**src/rtl/ex_pkg.sv**
```systemverilog
// -----------------------------------------------------------------------------
// ex_pkg
// Shared definitions for the execute stage.
//   - ALU-op encodings coming from decode.
//   - R-type funct codes carried in sign_ext[5:0].
//   - Internal ALU-select enum, produced once by decode_sel().
//   - IDLE/MUL state enum for the stage sequencer.
// -----------------------------------------------------------------------------
package ex_pkg;

    localparam logic [1:0] OP_ADD   = 2'b00;
    localparam logic [1:0] OP_SUB   = 2'b01;
    localparam logic [1:0] OP_RTYPE = 2'b10;
    localparam logic [1:0] OP_ILL   = 2'b11;

    localparam logic [5:0] FN_ADD = 6'd0;
    localparam logic [5:0] FN_SUB = 6'd1;
    localparam logic [5:0] FN_MUL = 6'd2;
    localparam logic [5:0] FN_AND = 6'd3;
    localparam logic [5:0] FN_OR  = 6'd4;
    localparam logic [5:0] FN_SLT = 6'd5;

    typedef enum logic [2:0] {
        SEL_ADD,
        SEL_SUB,
        SEL_MUL,
        SEL_AND,
        SEL_OR,
        SEL_SLT,
        SEL_ILL
    } alu_sel_e;

    typedef enum logic {
        ST_IDLE,
        ST_MUL
    } state_e;

    // Collapse alu_op + funct into one select; everything unknown is illegal.
    function automatic alu_sel_e decode_sel(input logic [1:0] op, input logic [5:0] fn);
        alu_sel_e sel;
        sel = SEL_ILL;
        case (op)
            OP_ADD: sel = SEL_ADD;
            OP_SUB: sel = SEL_SUB;
            OP_RTYPE: begin
                case (fn)
                    FN_ADD:  sel = SEL_ADD;
                    FN_SUB:  sel = SEL_SUB;
                    FN_MUL:  sel = SEL_MUL;
                    FN_AND:  sel = SEL_AND;
                    FN_OR:   sel = SEL_OR;
                    FN_SLT:  sel = SEL_SLT;
                    default: sel = SEL_ILL;
                endcase
            end
            default: sel = SEL_ILL;
        endcase
        return sel;
    endfunction

endpackage

```
**src/rtl/ex_mul_seq.sv**
```systemverilog
// -----------------------------------------------------------------------------
// ex_mul_seq
// Radix-2 shift-add multiplier, one partial product per cycle, XLEN steps.
// Returns the low XLEN bits of the unsigned product.
// Ports:
//   clk_i, rst_ni    clock, async active-low reset
//   start_i          capture a_i/b_i and begin (ignored while abort_i)
//   abort_i          drop the operation in progress
//   a_i, b_i         operands
//   done_o           high during the cycle of the last step
//   product_o        valid while done_o is high (includes the last step)
// -----------------------------------------------------------------------------
module ex_mul_seq #(
    parameter int XLEN = 32
) (
    input  logic            clk_i,
    input  logic            rst_ni,
    input  logic            start_i,
    input  logic            abort_i,
    input  logic [XLEN-1:0] a_i,
    input  logic [XLEN-1:0] b_i,
    output logic            done_o,
    output logic [XLEN-1:0] product_o
);

    localparam int CW = $clog2(XLEN);
    localparam logic [CW-1:0] LAST = CW'(XLEN - 1);

    logic            busy_q;
    logic [CW-1:0]   cnt_q;
    logic [XLEN-1:0] acc_q, acc_d;
    logic [XLEN-1:0] mcand_q;
    logic [XLEN-1:0] mplier_q;

    assign acc_d = acc_q + (mplier_q[0] ? mcand_q : '0);

    // The final step is exposed combinationally so the caller can register
    // the product on the same edge the last partial product is added.
    assign done_o    = busy_q & (cnt_q == LAST);
    assign product_o = acc_d;

    always_ff @(posedge clk_i or negedge rst_ni) begin
        if (!rst_ni) begin
            busy_q   <= 1'b0;
            cnt_q    <= '0;
            acc_q    <= '0;
            mcand_q  <= '0;
            mplier_q <= '0;
        end else if (abort_i) begin
            busy_q <= 1'b0;
        end else if (start_i) begin
            busy_q   <= 1'b1;
            cnt_q    <= '0;
            acc_q    <= '0;
            mcand_q  <= a_i;
            mplier_q <= b_i;
        end else if (busy_q) begin
            acc_q    <= acc_d;
            mcand_q  <= mcand_q << 1;
            mplier_q <= mplier_q >> 1;
            cnt_q    <= cnt_q + 1'b1;
            if (done_o) busy_q <= 1'b0;
        end
    end

endmodule

```
**src/rtl/ex_pipe_unit.sv**
```systemverilog
// -----------------------------------------------------------------------------
// ex_pipe_unit
// Handshaked execute stage: ALU, zero flag, branch resolution, and a
// multi-cycle multiplier behind a valid/ready interface with flush.
// Ports:
//   clk_i, reset_ni              clock, async active-low reset
//   flush_i                      kill held/in-flight instruction, drop input
//   in_valid_i / in_ready_o      upstream handshake
//   pc_i, rs_i, rt_i, sign_ext_i instruction operands (sign_ext[5:0] = funct)
//   alu_src_i, alu_op_i, branch_i decode controls
//   out_valid_o / out_ready_i    downstream handshake
//   result_o, zero_o, br_taken_o, br_target_o, illegal_o  registered results
// -----------------------------------------------------------------------------
module ex_pipe_unit
    import ex_pkg::*;
#(
    parameter int XLEN = 32,
    parameter int PC_W = 32
) (
    input  logic            clk_i,
    input  logic            reset_ni,
    input  logic            flush_i,
    input  logic            in_valid_i,
    output logic            in_ready_o,
    input  logic [PC_W-1:0] pc_i,
    input  logic [XLEN-1:0] rs_i,
    input  logic [XLEN-1:0] rt_i,
    input  logic [XLEN-1:0] sign_ext_i,
    input  logic            alu_src_i,
    input  logic [1:0]      alu_op_i,
    input  logic            branch_i,
    output logic            out_valid_o,
    input  logic            out_ready_i,
    output logic [XLEN-1:0] result_o,
    output logic            zero_o,
    output logic            br_taken_o,
    output logic [PC_W-1:0] br_target_o,
    output logic            illegal_o
);

    state_e          state_q, state_d;
    alu_sel_e        sel;
    logic [XLEN-1:0] op2, alu_res;
    logic            zero_c, br_taken_c;
    logic [PC_W-1:0] offs, tgt_c;
    logic            accept, start_mul, load_alu, load_mul;
    logic            mul_done;
    logic [XLEN-1:0] mul_prod;
    logic            out_valid_q, out_valid_d;
    logic [XLEN-1:0] result_q;
    logic            zero_q, br_taken_q, illegal_q;
    logic [PC_W-1:0] br_target_q;
    // Branch info of the instruction sitting in the multiplier.
    logic            pend_zero_q, pend_bt_q;
    logic [PC_W-1:0] pend_tgt_q;

    assign op2        = alu_src_i ? sign_ext_i : rt_i;
    assign sel        = decode_sel(alu_op_i, sign_ext_i[5:0]);
    assign zero_c     = (rs_i == op2);
    assign br_taken_c = branch_i & zero_c;

    // Fit the immediate to PC width (sign-extend if narrower) before scaling.
    generate
        if (XLEN >= PC_W) begin : g_offs_trunc
            assign offs = sign_ext_i[PC_W-1:0];
        end else begin : g_offs_sext
            assign offs = {{(PC_W-XLEN){sign_ext_i[XLEN-1]}}, sign_ext_i};
        end
    endgenerate
    assign tgt_c = pc_i + (offs << 2);

    always_comb begin
        alu_res = '0;
        case (sel)
            SEL_ADD: alu_res = rs_i + op2;
            SEL_SUB: alu_res = rs_i - op2;
            SEL_AND: alu_res = rs_i & op2;
            SEL_OR:  alu_res = rs_i | op2;
            SEL_SLT: alu_res = {{(XLEN-1){1'b0}}, ($signed(rs_i) < $signed(op2))};
            default: alu_res = '0;
        endcase
    end

    assign in_ready_o = (state_q == ST_IDLE) & (~out_valid_q | out_ready_i);
    // Flush wins over a simultaneous accept.
    assign accept     = in_valid_i & in_ready_o & ~flush_i;
    assign start_mul  = accept & (sel == SEL_MUL);
    assign load_alu   = accept & (sel != SEL_MUL);
    assign load_mul   = (state_q == ST_MUL) & mul_done & ~flush_i;

    ex_mul_seq #(.XLEN(XLEN)) u_mul (
        .clk_i     (clk_i),
        .rst_ni    (reset_ni),
        .start_i   (start_mul),
        .abort_i   (flush_i),
        .a_i       (rs_i),
        .b_i       (op2),
        .done_o    (mul_done),
        .product_o (mul_prod)
    );

    always_comb begin
        state_d = state_q;
        case (state_q)
            ST_IDLE: if (start_mul) state_d = ST_MUL;
            ST_MUL:  if (flush_i || mul_done) state_d = ST_IDLE;
            default: state_d = ST_IDLE;
        endcase
    end

    // A take and a new load on the same edge keep out_valid high (no bubble).
    always_comb begin
        out_valid_d = out_valid_q;
        if (flush_i)                   out_valid_d = 1'b0;
        else if (load_alu || load_mul) out_valid_d = 1'b1;
        else if (out_ready_i)          out_valid_d = 1'b0;
    end

    always_ff @(posedge clk_i or negedge reset_ni) begin
        if (!reset_ni) begin
            state_q     <= ST_IDLE;
            out_valid_q <= 1'b0;
            result_q    <= '0;
            zero_q      <= 1'b0;
            br_taken_q  <= 1'b0;
            br_target_q <= '0;
            illegal_q   <= 1'b0;
            pend_zero_q <= 1'b0;
            pend_bt_q   <= 1'b0;
            pend_tgt_q  <= '0;
        end else begin
            state_q     <= state_d;
            out_valid_q <= out_valid_d;
            if (start_mul) begin
                pend_zero_q <= zero_c;
                pend_bt_q   <= br_taken_c;
                pend_tgt_q  <= tgt_c;
            end
            if (load_alu) begin
                result_q    <= alu_res;
                zero_q      <= zero_c;
                br_taken_q  <= br_taken_c;
                br_target_q <= tgt_c;
                illegal_q   <= (sel == SEL_ILL);
            end else if (load_mul) begin
                result_q    <= mul_prod;
                zero_q      <= pend_zero_q;
                br_taken_q  <= pend_bt_q;
                br_target_q <= pend_tgt_q;
                illegal_q   <= 1'b0;
            end
        end
    end

    assign out_valid_o = out_valid_q;
    assign result_o    = result_q;
    assign zero_o      = zero_q;
    assign br_taken_o  = br_taken_q;
    assign br_target_o = br_target_q;
    assign illegal_o   = illegal_q;

endmodule

```
**config.mk**
```make
export PLATFORM = asap7
export DESIGN_NAME = ex_pipe_unit
export DESIGN_NICKNAME = d
export VERILOG_FILES = /design/src/rtl/ex_pkg.sv /design/src/rtl/ex_mul_seq.sv /design/src/rtl/ex_pipe_unit.sv
export SDC_FILE = /design/constraint.sdc
export NUM_CORES = 1
export LEC_CHECK = 0
export ABC_AREA = 1
export BUFFER_PORTS_ARGS = -buffer_cell BUFx2_ASAP7_75t_R
export CAP_MARGIN = 20
export CELL_PAD_IN_SITES_DETAIL_PLACEMENT = 0
export CELL_PAD_IN_SITES_GLOBAL_PLACEMENT = 1
export CORE_MARGIN = 1.5
export CORE_UTILIZATION = 44
export CORNER = TC
export CTS_BUF_LIST = BUFx8_ASAP7_75t_R
export DETAILED_ROUTE_END_ITERATION = 10
export GPL_ROUTABILITY_DRIVEN = 0
export GPL_TIMING_DRIVEN = 0
export PLACE_DENSITY_LB_ADDON = 0.12
export SLEW_MARGIN = 20
export SYNTH_ARGS = -nofsm -noshare
export SYNTH_HDL_FRONTEND = slang
export SYNTH_SLANG_ARGS = --single-unit
export TNS_END_PERCENT = 20
```
**constraint.sdc**
```tcl
# times in ps, capacitances in fF
create_clock -name clk_i -period 375 [get_ports clk_i]
set_input_delay 18.75 -clock clk_i [delete_from_list [all_inputs] [get_ports clk_i]]
set_output_delay 18.75 -clock clk_i [all_outputs]
set_load 0.5 [all_outputs]
```
======== Yosys cells after proc, flatten, opt, wreduce, memory -nomap -nowiden ========
Index checks and enable logic that the tools add are counted.
storage, ports and cells
  bits in registers ....................... 205
  logic and storage cells ................. 94
  output and inout bits ................... 69
  bits of input ports ..................... 137
cells by class
  add/sub/neg operators ................... 5
  magnitude comparators ................... 1
  multiplexer cells ....................... 33
  bitwise gates (word level) .............. 15
  reductions and logical operators ........ 9
  equality and inequality tests ........... 16
operators by type and width
  kind                                                 count
  two-way mux 32 bit                                   12
  one-hot mux 32 bit (5 select lines)                  1
  adder 32 bit                                         3
  AND 32 bit                                           1
  equality test 32 bit                                 1
  < comparator 32 bit                                  1
  OR 32 bit                                            1
  subtractor 32 bit                                    1
  one-hot mux 3 bit (6 select lines)                   1
  two-way mux 1 bit                                    15
  equality test 6 x 2 -> 1 bit, second input constant  2
  equality test 6 x 3 -> 1 bit, second input constant  2
  two-way mux 5 bit                                    2
  AND 1 bit                                            9
  equality test 3 bit, second input constant           3
  one-hot mux 3 bit (3 select lines)                   1
  equality test 3 x 2 -> 1 bit, second input constant  2
  equality test 6 x 1 -> 1 bit, second input constant  1
  logical NOT 6 bit                                    1
  adder 5 x 1 -> 5 bit, second input constant          1
  equality test 5 bit, second input constant           1
  nonzero test 2 bit                                   2
  equality test 3 x 1 -> 1 bit, second input constant  1
  logical NOT 3 bit                                    1
  10 further kinds                                     13

======== Longest topological paths before layout ========
Gate-level depths: netlist of the first run.
  word-level depth ........................ 9
  gate-level depth with buffers ........... 19

======== Hierarchy ========
Synthesis of the first run repeated with hierarchy kept, for this count alone.
second synthesis, totals
  cell total of the unflattened synthesis .. 3218
  area total of the unflattened synthesis .. 361.934 um^2
by module, submodules not included
  module        cells an instance  instances  area each (um^2)  sequential area each (um^2)
  ex_pipe_unit  2136               1          229.110           39.045
  ex_mul_seq    1082               1          132.824           38.666

======== Worst setup path before layout of the first run ========
Ideal clock, no wire load.
  path kind ............................... register -> register
  start point ............................. register u_mul.mplier_q[0]
  end point ............................... register result_q[28] (netlist: result_o[28])
  arrival ................................. 403.1 ps
  period minus slack after synthesis ...... 426.7 ps
  required time ........................... 351.4 ps
  cell stages (with the launch flop) ...... 17
  setup slack ............................. -51.7 ps
  path through ............................ DFFASRHQNx1 -> BUFx3 -> BUFx2 -> NOR2x1 -> AND2x2 -> INVx1 -> FAx1 -> NAND2x1 -> OAI21x1 -> AOI21x1 -> NOR2x1 -> OAI21x1 -> NAND2x1 -> AOI21x1 -> XNOR2x2 -> AOI21x1 -> NAND2x1
between the ends
  word-level cells in the longest chain between the ends .. 4
RTL lines
  what                    line                 source
  from (decl)             ex_mul_seq.sv:33     logic [XLEN-1:0] mplier_q;
  from (signal assigned)  ex_mul_seq.sv:56     mplier_q <= b_i;
  from (signal assigned)  ex_mul_seq.sv:60     mplier_q <= mplier_q >> 1;
  two-way mux 32 bit      ex_mul_seq.sv:35     assign acc_d = acc_q + (mplier_q[0] ? mcand_q : '0);
  adder 32 bit            ex_mul_seq.sv:35
  two-way mux 32 bit      ex_pipe_unit.sv:145  end else if (load_mul) begin
  two-way mux 32 bit      ex_pipe_unit.sv:139  if (load_alu) begin
  to (signal assigned)    ex_pipe_unit.sv:140  result_q <= alu_res;
  to (signal assigned)    ex_pipe_unit.sv:146  result_q <= mul_prod;
  to (decl)               ex_pipe_unit.sv:50   logic [XLEN-1:0] result_q;
Every way passes these cells. The select of a mux whose other input is x is not followed.
A chain may end at the register's enable or synchronous reset.

======== Final worst setup path of the first run ========
  start point ............................. input alu_src_i
  end point ............................... register result_q[30] (netlist: result_o[30])
between the ends
  word-level cells in the longest chain between the ends .. 4
  elaborated cells between the ends (all ways) .. 7
  those cells by class .................... add/sub: 2; mux: 3; bitwise: 2
RTL lines
  what                                       line                 source
  from (decl)                                ex_pipe_unit.sv:29   input logic alu_src_i,
  two-way mux 32 bit *                       ex_pipe_unit.sv:57   assign op2 = alu_src_i ? sign_ext_i : rt_i;
  subtractor 32 bit (tied with other cells)  ex_pipe_unit.sv:76   SEL_SUB: alu_res = rs_i - op2;
  one-hot mux 32 bit (5 select lines) *      ex_pipe_unit.sv:74   case (sel)
  two-way mux 32 bit *                       ex_pipe_unit.sv:139
Mark *: on every way between the ends. The rest lies on a longest branch, timed or not.

==> impl_metrics.env, run 1 <==
export IMPL_setup_tns_ps=-596
export IMPL_cts_buffers=28
export IMPL_synthAdderAreaFrac=0.0121
export IMPL_synth_compound_gate_area_share=0.319
export IMPL_clock_root_buffer="BUFx8"
export IMPL_setup_viol=40
export IMPL_final_min_period_over_clock_period=1.11
export IMPL_worst_hold_path_type="in2reg"
export IMPL_i_o_pins=206
export IMPL_ir_worst_vdd_mv=3.11
export IMPL_netlist_cell_type_count=46
export IMPL_timing_worst_setup_path_type="in2reg"
export IMPL_critPathRequiredTime_ps=442
export IMPL_first_pass_iters=4
export IMPL_drt_iter0_markers=438
export IMPL_routed_via_density=7.52
export IMPL_avgRoutedWirePerCell_um=2.88
export IMPL_hold_viol=0
export IMPL_final_layout_size_suffix_gt1_frac=0.311
export IMPL_insertedDiodeCount=0
export IMPL_place_detailed_hpwl_um=8650
export IMPL_grt_total_usage=0.139
export IMPL_clock_tree_buffer_depth=3
export IMPL_timing_max_slew_rel_slack=0.269
export IMPL_max_freq_mhz=2400
export IMPL_cts_sinks=205
export IMPL_power_per_cell_area_mw_per_mm2=6080
export IMPL_yosys_area_share_simple=0.264
export IMPL_layout_common_cells="INVx1 (465), BUFx2 (382), NAND2x1 (299)"
export IMPL_worst_path_max_delay_cell="FAx1"
export IMPL_post_dp_cell_area_um2=344
export IMPL_dominant_combinational_cell_family_by_area_after_synthesis="compound AO/OA/AOI/OAI gates"
export IMPL_finalClockSkew_ps=7.02
export IMPL_postSynth_topFlopCell="DFFASRHQNx1"
export IMPL_yosys_area_share_xor_xnor=0.0598
export IMPL_grt_pass1_wl_um=14700
export IMPL_cts_tree="done"
export IMPL_synthTopCellsByArea="DFFASRHQNx1 (25%), NAND2x1 (9.0%), OAI21x1 (8.6%)"
export IMPL_run_status="complete, but fails checks"
export IMPL_finalMaxSlewViolations=0
export IMPL_cp_start_kind="input pin"
export IMPL_timing_critical_path_slowest_cell_delay_ps=33
export IMPL_critical_path_top_delay_family="compound AO/OA/AOI/OAI gates"
export IMPL_drt_wl_total_um=10400
export IMPL_die_area_um2=876
export IMPL_mappedNetlistArea_um2=311
export IMPL_synth_async_sr_flop_share=1.00
export IMPL_dp_worst_setup_slack_ps=-152
export IMPL_port_buffers=202
export IMPL_worstPathArrival_ps=483
export IMPL_layout_commonest_cell="INVx1"
export IMPL_first_global_vias=24000
export IMPL_clk_pin_slew_worst_paths_ps=15
export IMPL_grt_max_degree=70
export IMPL_synthDominantAreaCellType="DFFASRHQNx1"
export IMPL_worst_slew_pin_slew_ps=234
export IMPL_clk_latency_worst_skew_pair_ps=92
export IMPL_cp_end_kind="flop"
export IMPL_ctsHtreeMaxLevel=1
export IMPL_fp_coreArea_um2=703
export IMPL_critical_path_max_fanout=10
export IMPL_cells_along_the_critical_path="BUFx3, BUFx12f, BUFx12f, BUFx12f, AND2x4, OAI21x1, INVx2, FAx1, INVx1, NAND3x1, AOI21x1, AOI21x1, OAI21x1, INVx2, OAI21x1, AND2x2, NOR2x1, OAI21x1, NAND2x1"
export IMPL_route_detailed_drc=0
export IMPL_max_cap_viol_count=0
export IMPL_synth_top_area_frac=0.250
export IMPL_post_layout_total_power_mw=2.26
export IMPL_postSynthCellCount=2686
export IMPL_seq_area_frac_synth=0.250
export IMPL_drtAntennaViolNets=0
export IMPL_syn_to_final_growth_pct=19.6
export IMPL_yosysWarningCount=1
export IMPL_syn_avg_cell_area_um2=0.116
export IMPL_timing_final_crit_period_ps=416
export IMPL_failed_checks="negative setup slack"
export IMPL_postLayoutSetupSlackWorst_ps=-41.0
export IMPL_floorplan_die_height_um=29.6
export IMPL_final_fill_count=4084
export IMPL_multiInputGateArea_um2=207
export IMPL_num_nets_final=3490
export IMPL_global_route_overflow_total=0
export IMPL_cp_buffers_inverters=7
export IMPL_dieWidth_um=29.6
export IMPL_power_leakage_nw=289
export IMPL_rsz0062_at_grt="true"
export IMPL_design_area_um2=372
export IMPL_cp_common_cell="OAI21x1"
export IMPL_yosys_register_bits=205
export IMPL_number_of_placement_rows=98
export IMPL_routed_via_count=27100
export IMPL_floorplan_initialDensity=0.443
export IMPL_seqCellArea_um2=77.7
[cells by family (layout without fill, tap and decap cells)]
| logic type | after synthesis | after routing |
|---|---|---|
| and+or+nand+nor | 885 | 885 |
| AOI/OAI and AO/OA | 883 | 883 |
| buffers and inverters | 570 | 1043 |
| DFF | 205 | 205 |
| xor gates and xnor gates | 116 | 116 |
| adders and majority gates | 26 | 26 |
| other | 1 | 205 |
[metrics by stage]
step                      std cells  utilization  hold WS, ps
final                          3609        0.530         3.58
after detailed placement       3341        0.489         25.4
after CTS                      3569        0.523        0.177
after global placement         3338        0.487         50.5
after floorplan                2890            -        -2.41
after global routing           3609        0.530        0.411
[flip-flops by register name (all words and copies together), names as in the netlist, 5 cells and up]
register,count
result_o,32
u_mul.mplier_q,32
u_mul.acc_q,32
pend_tgt_q,32
br_target_o,32
u_mul.cnt_q,5
u_mul.mcand_q,32
[metal layers]
layer,share of wire,global-route usage,wire (µm),vias to the layer above
M4,0.12,0.0378,1200,282
M7,0,0,0,-
M2,0.36,0.323,3770,15100
M6,0.0011,0,11,0
M3,0.48,0.288,5020,1837
M5,0.038,0.0295,392,10
M1,-,-,-,9888
[synthesized netlist by cell type, types with 23 or more instances]
library cell  count
AND2x2          144
AND3x1           47
AO21x1          219
AO22x1           29
AO32x1           61
AOI21x1         214
BUFx2            66
DFFASRHQNx1     205
INVx1           465
NAND2x1         320
NAND2x2          26
NAND3x1          23
NOR2x1          243
OA21x2           42
OAI21x1         230
OAI22x1          30
OR2x2            25
OR3x1            28
XNOR2x2          26
XOR2x2           88
[worst register-to-register path, stage delays in order, from the launching register on]
cell and delay, ps:
DFFASRHQNx1 65, BUFx6f 27, BUFx12f 19, NOR2x2 12
AND2x4 22, INVx3 8, FAx1 31, NAND2x1 18
OAI21x1 25, AOI21x1 24, NOR2x1 23, OAI21x1 18
NAND2x2 21, AOI21x1 15, XNOR2x2 33, AOI21x1 12
NAND2x1 15
[worst paths after layout]
check / startpoint / depth (start not counted) / endpoint / slack, ps
worst max register to register: u_mul.mplier_q[0]$_DFFE_PN0P_ / 16 / result_o[30]$_DFFE_PN0P_ / -31
worst min-delay path: rt_i[3] / 5 / u_mul.mplier_q[3]$_DFFE_PN0P_ / 4
worst max-delay path: alu_src_i / 19 / result_o[30]$_DFFE_PN0P_ / -41
worst min register to register: result_o[12]$_DFFE_PN0P_ / 1 / result_o[12]$_DFFE_PN0P_ / 57
min in group asynchronous: reset_ni / 5 / br_target_o[0]$_DFFE_PN0P_ / 17
max in group asynchronous: reset_ni / 7 / u_mul.acc_q[3]$_DFFE_PN0P_ / 181
[report_power, final]
part	switching, mW	internal, mW	total, mW
clock network	0.260	0.290	0.549
registers	0.0487	0.575	0.624
logic	0.635	0.456	1.09
[cell type report]
class,count,area share
plain buffers,87,0.0248
inverters,483,0.0580
clock inverters,14,0.00290
flip-flops and latches,205,0.209
repair buffers,428,0.0919
multi-input cells,1910,0.556
well taps,246,0.0193
clock buffers,31,0.0146
tie cells,205,0.0241
[repair_timing]
action	CTS	global route
pin swaps	75	75
gates cloned	1	0
setup buffers	53	40
setup endpoints to repair	159	113
gates resized for setup	77	29
endpoints found under the hold margin	246	0
hold buffers	129	0
Note: power is estimated with default switching activity, not from simulation.
==> run 2, diff against run 1 <==
- CORE_UTILIZATION: 44 -> 52
- clock period: 375 -> 490 ps (I/O delays scaled with it)
==> run 2 against run 1 <==
The run now ends clean; power shrank 25%; worst hold slack got worse by 0.93 ps; first-iteration DRC count up 19%; critical endpoint is now result_o[15]$_DFFE_PN0P_; sequential power fell by 24%; clock power fell by 17%.
==> impl_metrics.env, run 2 (synthesis results as in run 1) <==
export IMPL_fp_coreArea_um2=593
export IMPL_cp_end_kind="flop"
export IMPL_dieWidth_um=27.5
export IMPL_grt_total_usage=0.152
export IMPL_final_layout_size_suffix_gt1_frac=0.260
export IMPL_critical_path_max_fanout=19
export IMPL_grt_max_degree=81
export IMPL_hold_viol=0
export IMPL_critPathRequiredTime_ps=551
export IMPL_final_min_period_over_clock_period=0.954
export IMPL_max_freq_mhz=2140
export IMPL_timing_critical_path_slowest_cell_delay_ps=67
export IMPL_syn_to_final_growth_pct=13.9
export IMPL_i_o_pins=206
export IMPL_clock_root_buffer="BUFx8"
export IMPL_seqCellArea_um2=77.7
export IMPL_cp_start_kind="flop"
export IMPL_worst_hold_start="rs_i[29]"
export IMPL_clock_tree_buffer_depth=3
export IMPL_worst_path_max_delay_cell="DFFASRHQNx1"
export IMPL_clk_pin_slew_worst_paths_ps=16
export IMPL_timing_max_slew_rel_slack=0.376
export IMPL_ctsHtreeMaxLevel=1
export IMPL_num_nets_final=3343
export IMPL_setup_reg_to_reg_worst_slack_ps=22
export IMPL_number_of_placement_rows=90
export IMPL_layout_commonest_cell="INVx1"
export IMPL_worst_hold_path_type="in2reg"
export IMPL_global_route_overflow_total=0
export IMPL_cts_tree="done"
export IMPL_m3_track_usage_gr=0.307
export IMPL_route_detailed_drc=0
export IMPL_max_cap_viol_count=0
export IMPL_drtAntennaViolNets=0
export IMPL_routed_via_count=26800
export IMPL_avgRoutedWirePerCell_um=2.90
export IMPL_rsz0062_at_grt="false"
export IMPL_cells_along_the_critical_path="BUFx3, BUFx3, OR3x1, NAND2x1, NOR2x1, AOI21x1, OAI21x1, AOI21x1, XNOR2x2, AO21x1, OAI22x1"
export IMPL_port_buffers=202
export IMPL_die_area_um2=755
export IMPL_first_global_vias=23800
export IMPL_worst_slew_pin_slew_ps=200
export IMPL_floorplan_initialDensity=0.525
export IMPL_crit_start="u_mul.mplier_q[0]$_DFFE_PN0P_"
export IMPL_final_fill_count=3423
export IMPL_power_per_cell_area_mw_per_mm2=4820
export IMPL_multiInputGateArea_um2=204
export IMPL_finalClockSkew_ps=8.38
export IMPL_place_detailed_hpwl_um=8260
export IMPL_first_pass_iters=4
export IMPL_grt_pass1_wl_um=14100
export IMPL_timing_final_crit_period_ps=468
export IMPL_post_layout_total_power_mw=1.71
export IMPL_gr_usage_m4=0.0455
export IMPL_global_route_usage_m2=0.346
export IMPL_hold_slack_ps=2.65
export IMPL_drt_wl_total_um=9870
export IMPL_grt_busiest_layer="M2"
export IMPL_power_leakage_nw=263
export IMPL_layout_common_cells="INVx1 (470), BUFx2 (343), NAND2x1 (320)"
export IMPL_worstPathArrival_ps=528
export IMPL_clk_latency_worst_skew_pair_ps=91
export IMPL_worst_r2r_startpoint="u_mul.mplier_q[0]$_DFFE_PN0P_"
export IMPL_drt_iter0_markers=523
export IMPL_run_status="finished clean"
export IMPL_cts_sinks=205
export IMPL_finalMaxSlewViolations=0
export IMPL_routed_via_density=7.87
export IMPL_timing_worst_setup_path_type="reg2reg"
export IMPL_insertedDiodeCount=0
export IMPL_setup_viol=0
export IMPL_cts_buffers=28
export IMPL_ir_worst_vdd_mv=2.34
export IMPL_floorplan_die_height_um=27.5
run 2: cell types whose count changed in the layout (fill, tap and decap cells not counted), sizes merged:
cell,before,now
INV,496,499
BUF,546,402
run 2: report_power, final:
| part | total (mW) | switching, mW | internal, mW |
|---|---|---|---|
| sequential | 0.477 | 0.0373 | 0.440 |
| clock | 0.453 | 0.208 | 0.245 |
| combinational | 0.779 | 0.467 | 0.312 |
run 2: layer usage:
layer	vias up	wire length, µm
M1	9601	-
M5	2	473
M7	-	0
M4	301	1370
M2	14800	3340
M3	2053	4690
M6	0	0
run 2: stage by stage:
step / instances / utilization / setup TNS, ps / instance area, µm² / worst slack, ps
after floorplan: 2890 / - / 0 / 320 / 63.3
after global routing: 3402 / 0.598 / 0 / 355 / 6.21
final: 3402 / 0.598 / 0 / 355 / 22.5
after detailed placement: 3275 / 0.576 / -286 / 342 / -38.5
after global placement: 3272 / 0.574 / -248 / 340 / -35.3
after CTS: 3402 / 0.598 / 0 / 355 / 9.79
run 2: area by class of cell:
class | instances | share of cell area
Timing Repair Buffer | 282 | 0.0614
Sequential cell | 205 | 0.219
Tap cell | 180 | 0.0148
Multi-Input combinational cell | 1910 | 0.575
Clock buffer | 34 | 0.0168
Clock inverter | 17 | 0.00382
Inverter | 483 | 0.0605
Tie cell | 205 | 0.0253
Buffer | 86 | 0.0232
run 2: worst max-delay path: cells and delay by family (launching register included):
kind                      cells  cell delay, ps
buffers and inverters         2              85
and+or+nand+nor               3              99
DFF                           1              67
AOI/OAI and AO/OA             5             135
xor gates and xnor gates      1              43
run 2: repair_timing:
item | 4_1_cts | 5_1_grt
hold endpoints to repair | 196 | 1
resized for setup | 0 | 0
hold buffers | 76 | 1
setup buffers | 0 | 0
endpoints found under the setup margin | 0 | 7
run 2: final timing paths:
| check | end | depth (start not counted) |
|---|---|---|
| worst min-delay path | u_mul.mcand_q[29]$_DFFE_PN0P_ | 4 |
| worst max register to register | result_o[15]$_DFFE_PN0P_ | 11 |
| worst max-delay path | result_o[15]$_DFFE_PN0P_ | 11 |
| min in group asynchronous | u_mul.acc_q[21]$_DFFE_PN0P_ | 5 |
| max in group asynchronous | result_o[17]$_DFFE_PN0P_ | 6 |
| worst min register to register | u_mul.mplier_q[26]$_DFFE_PN0P_ | 1 |
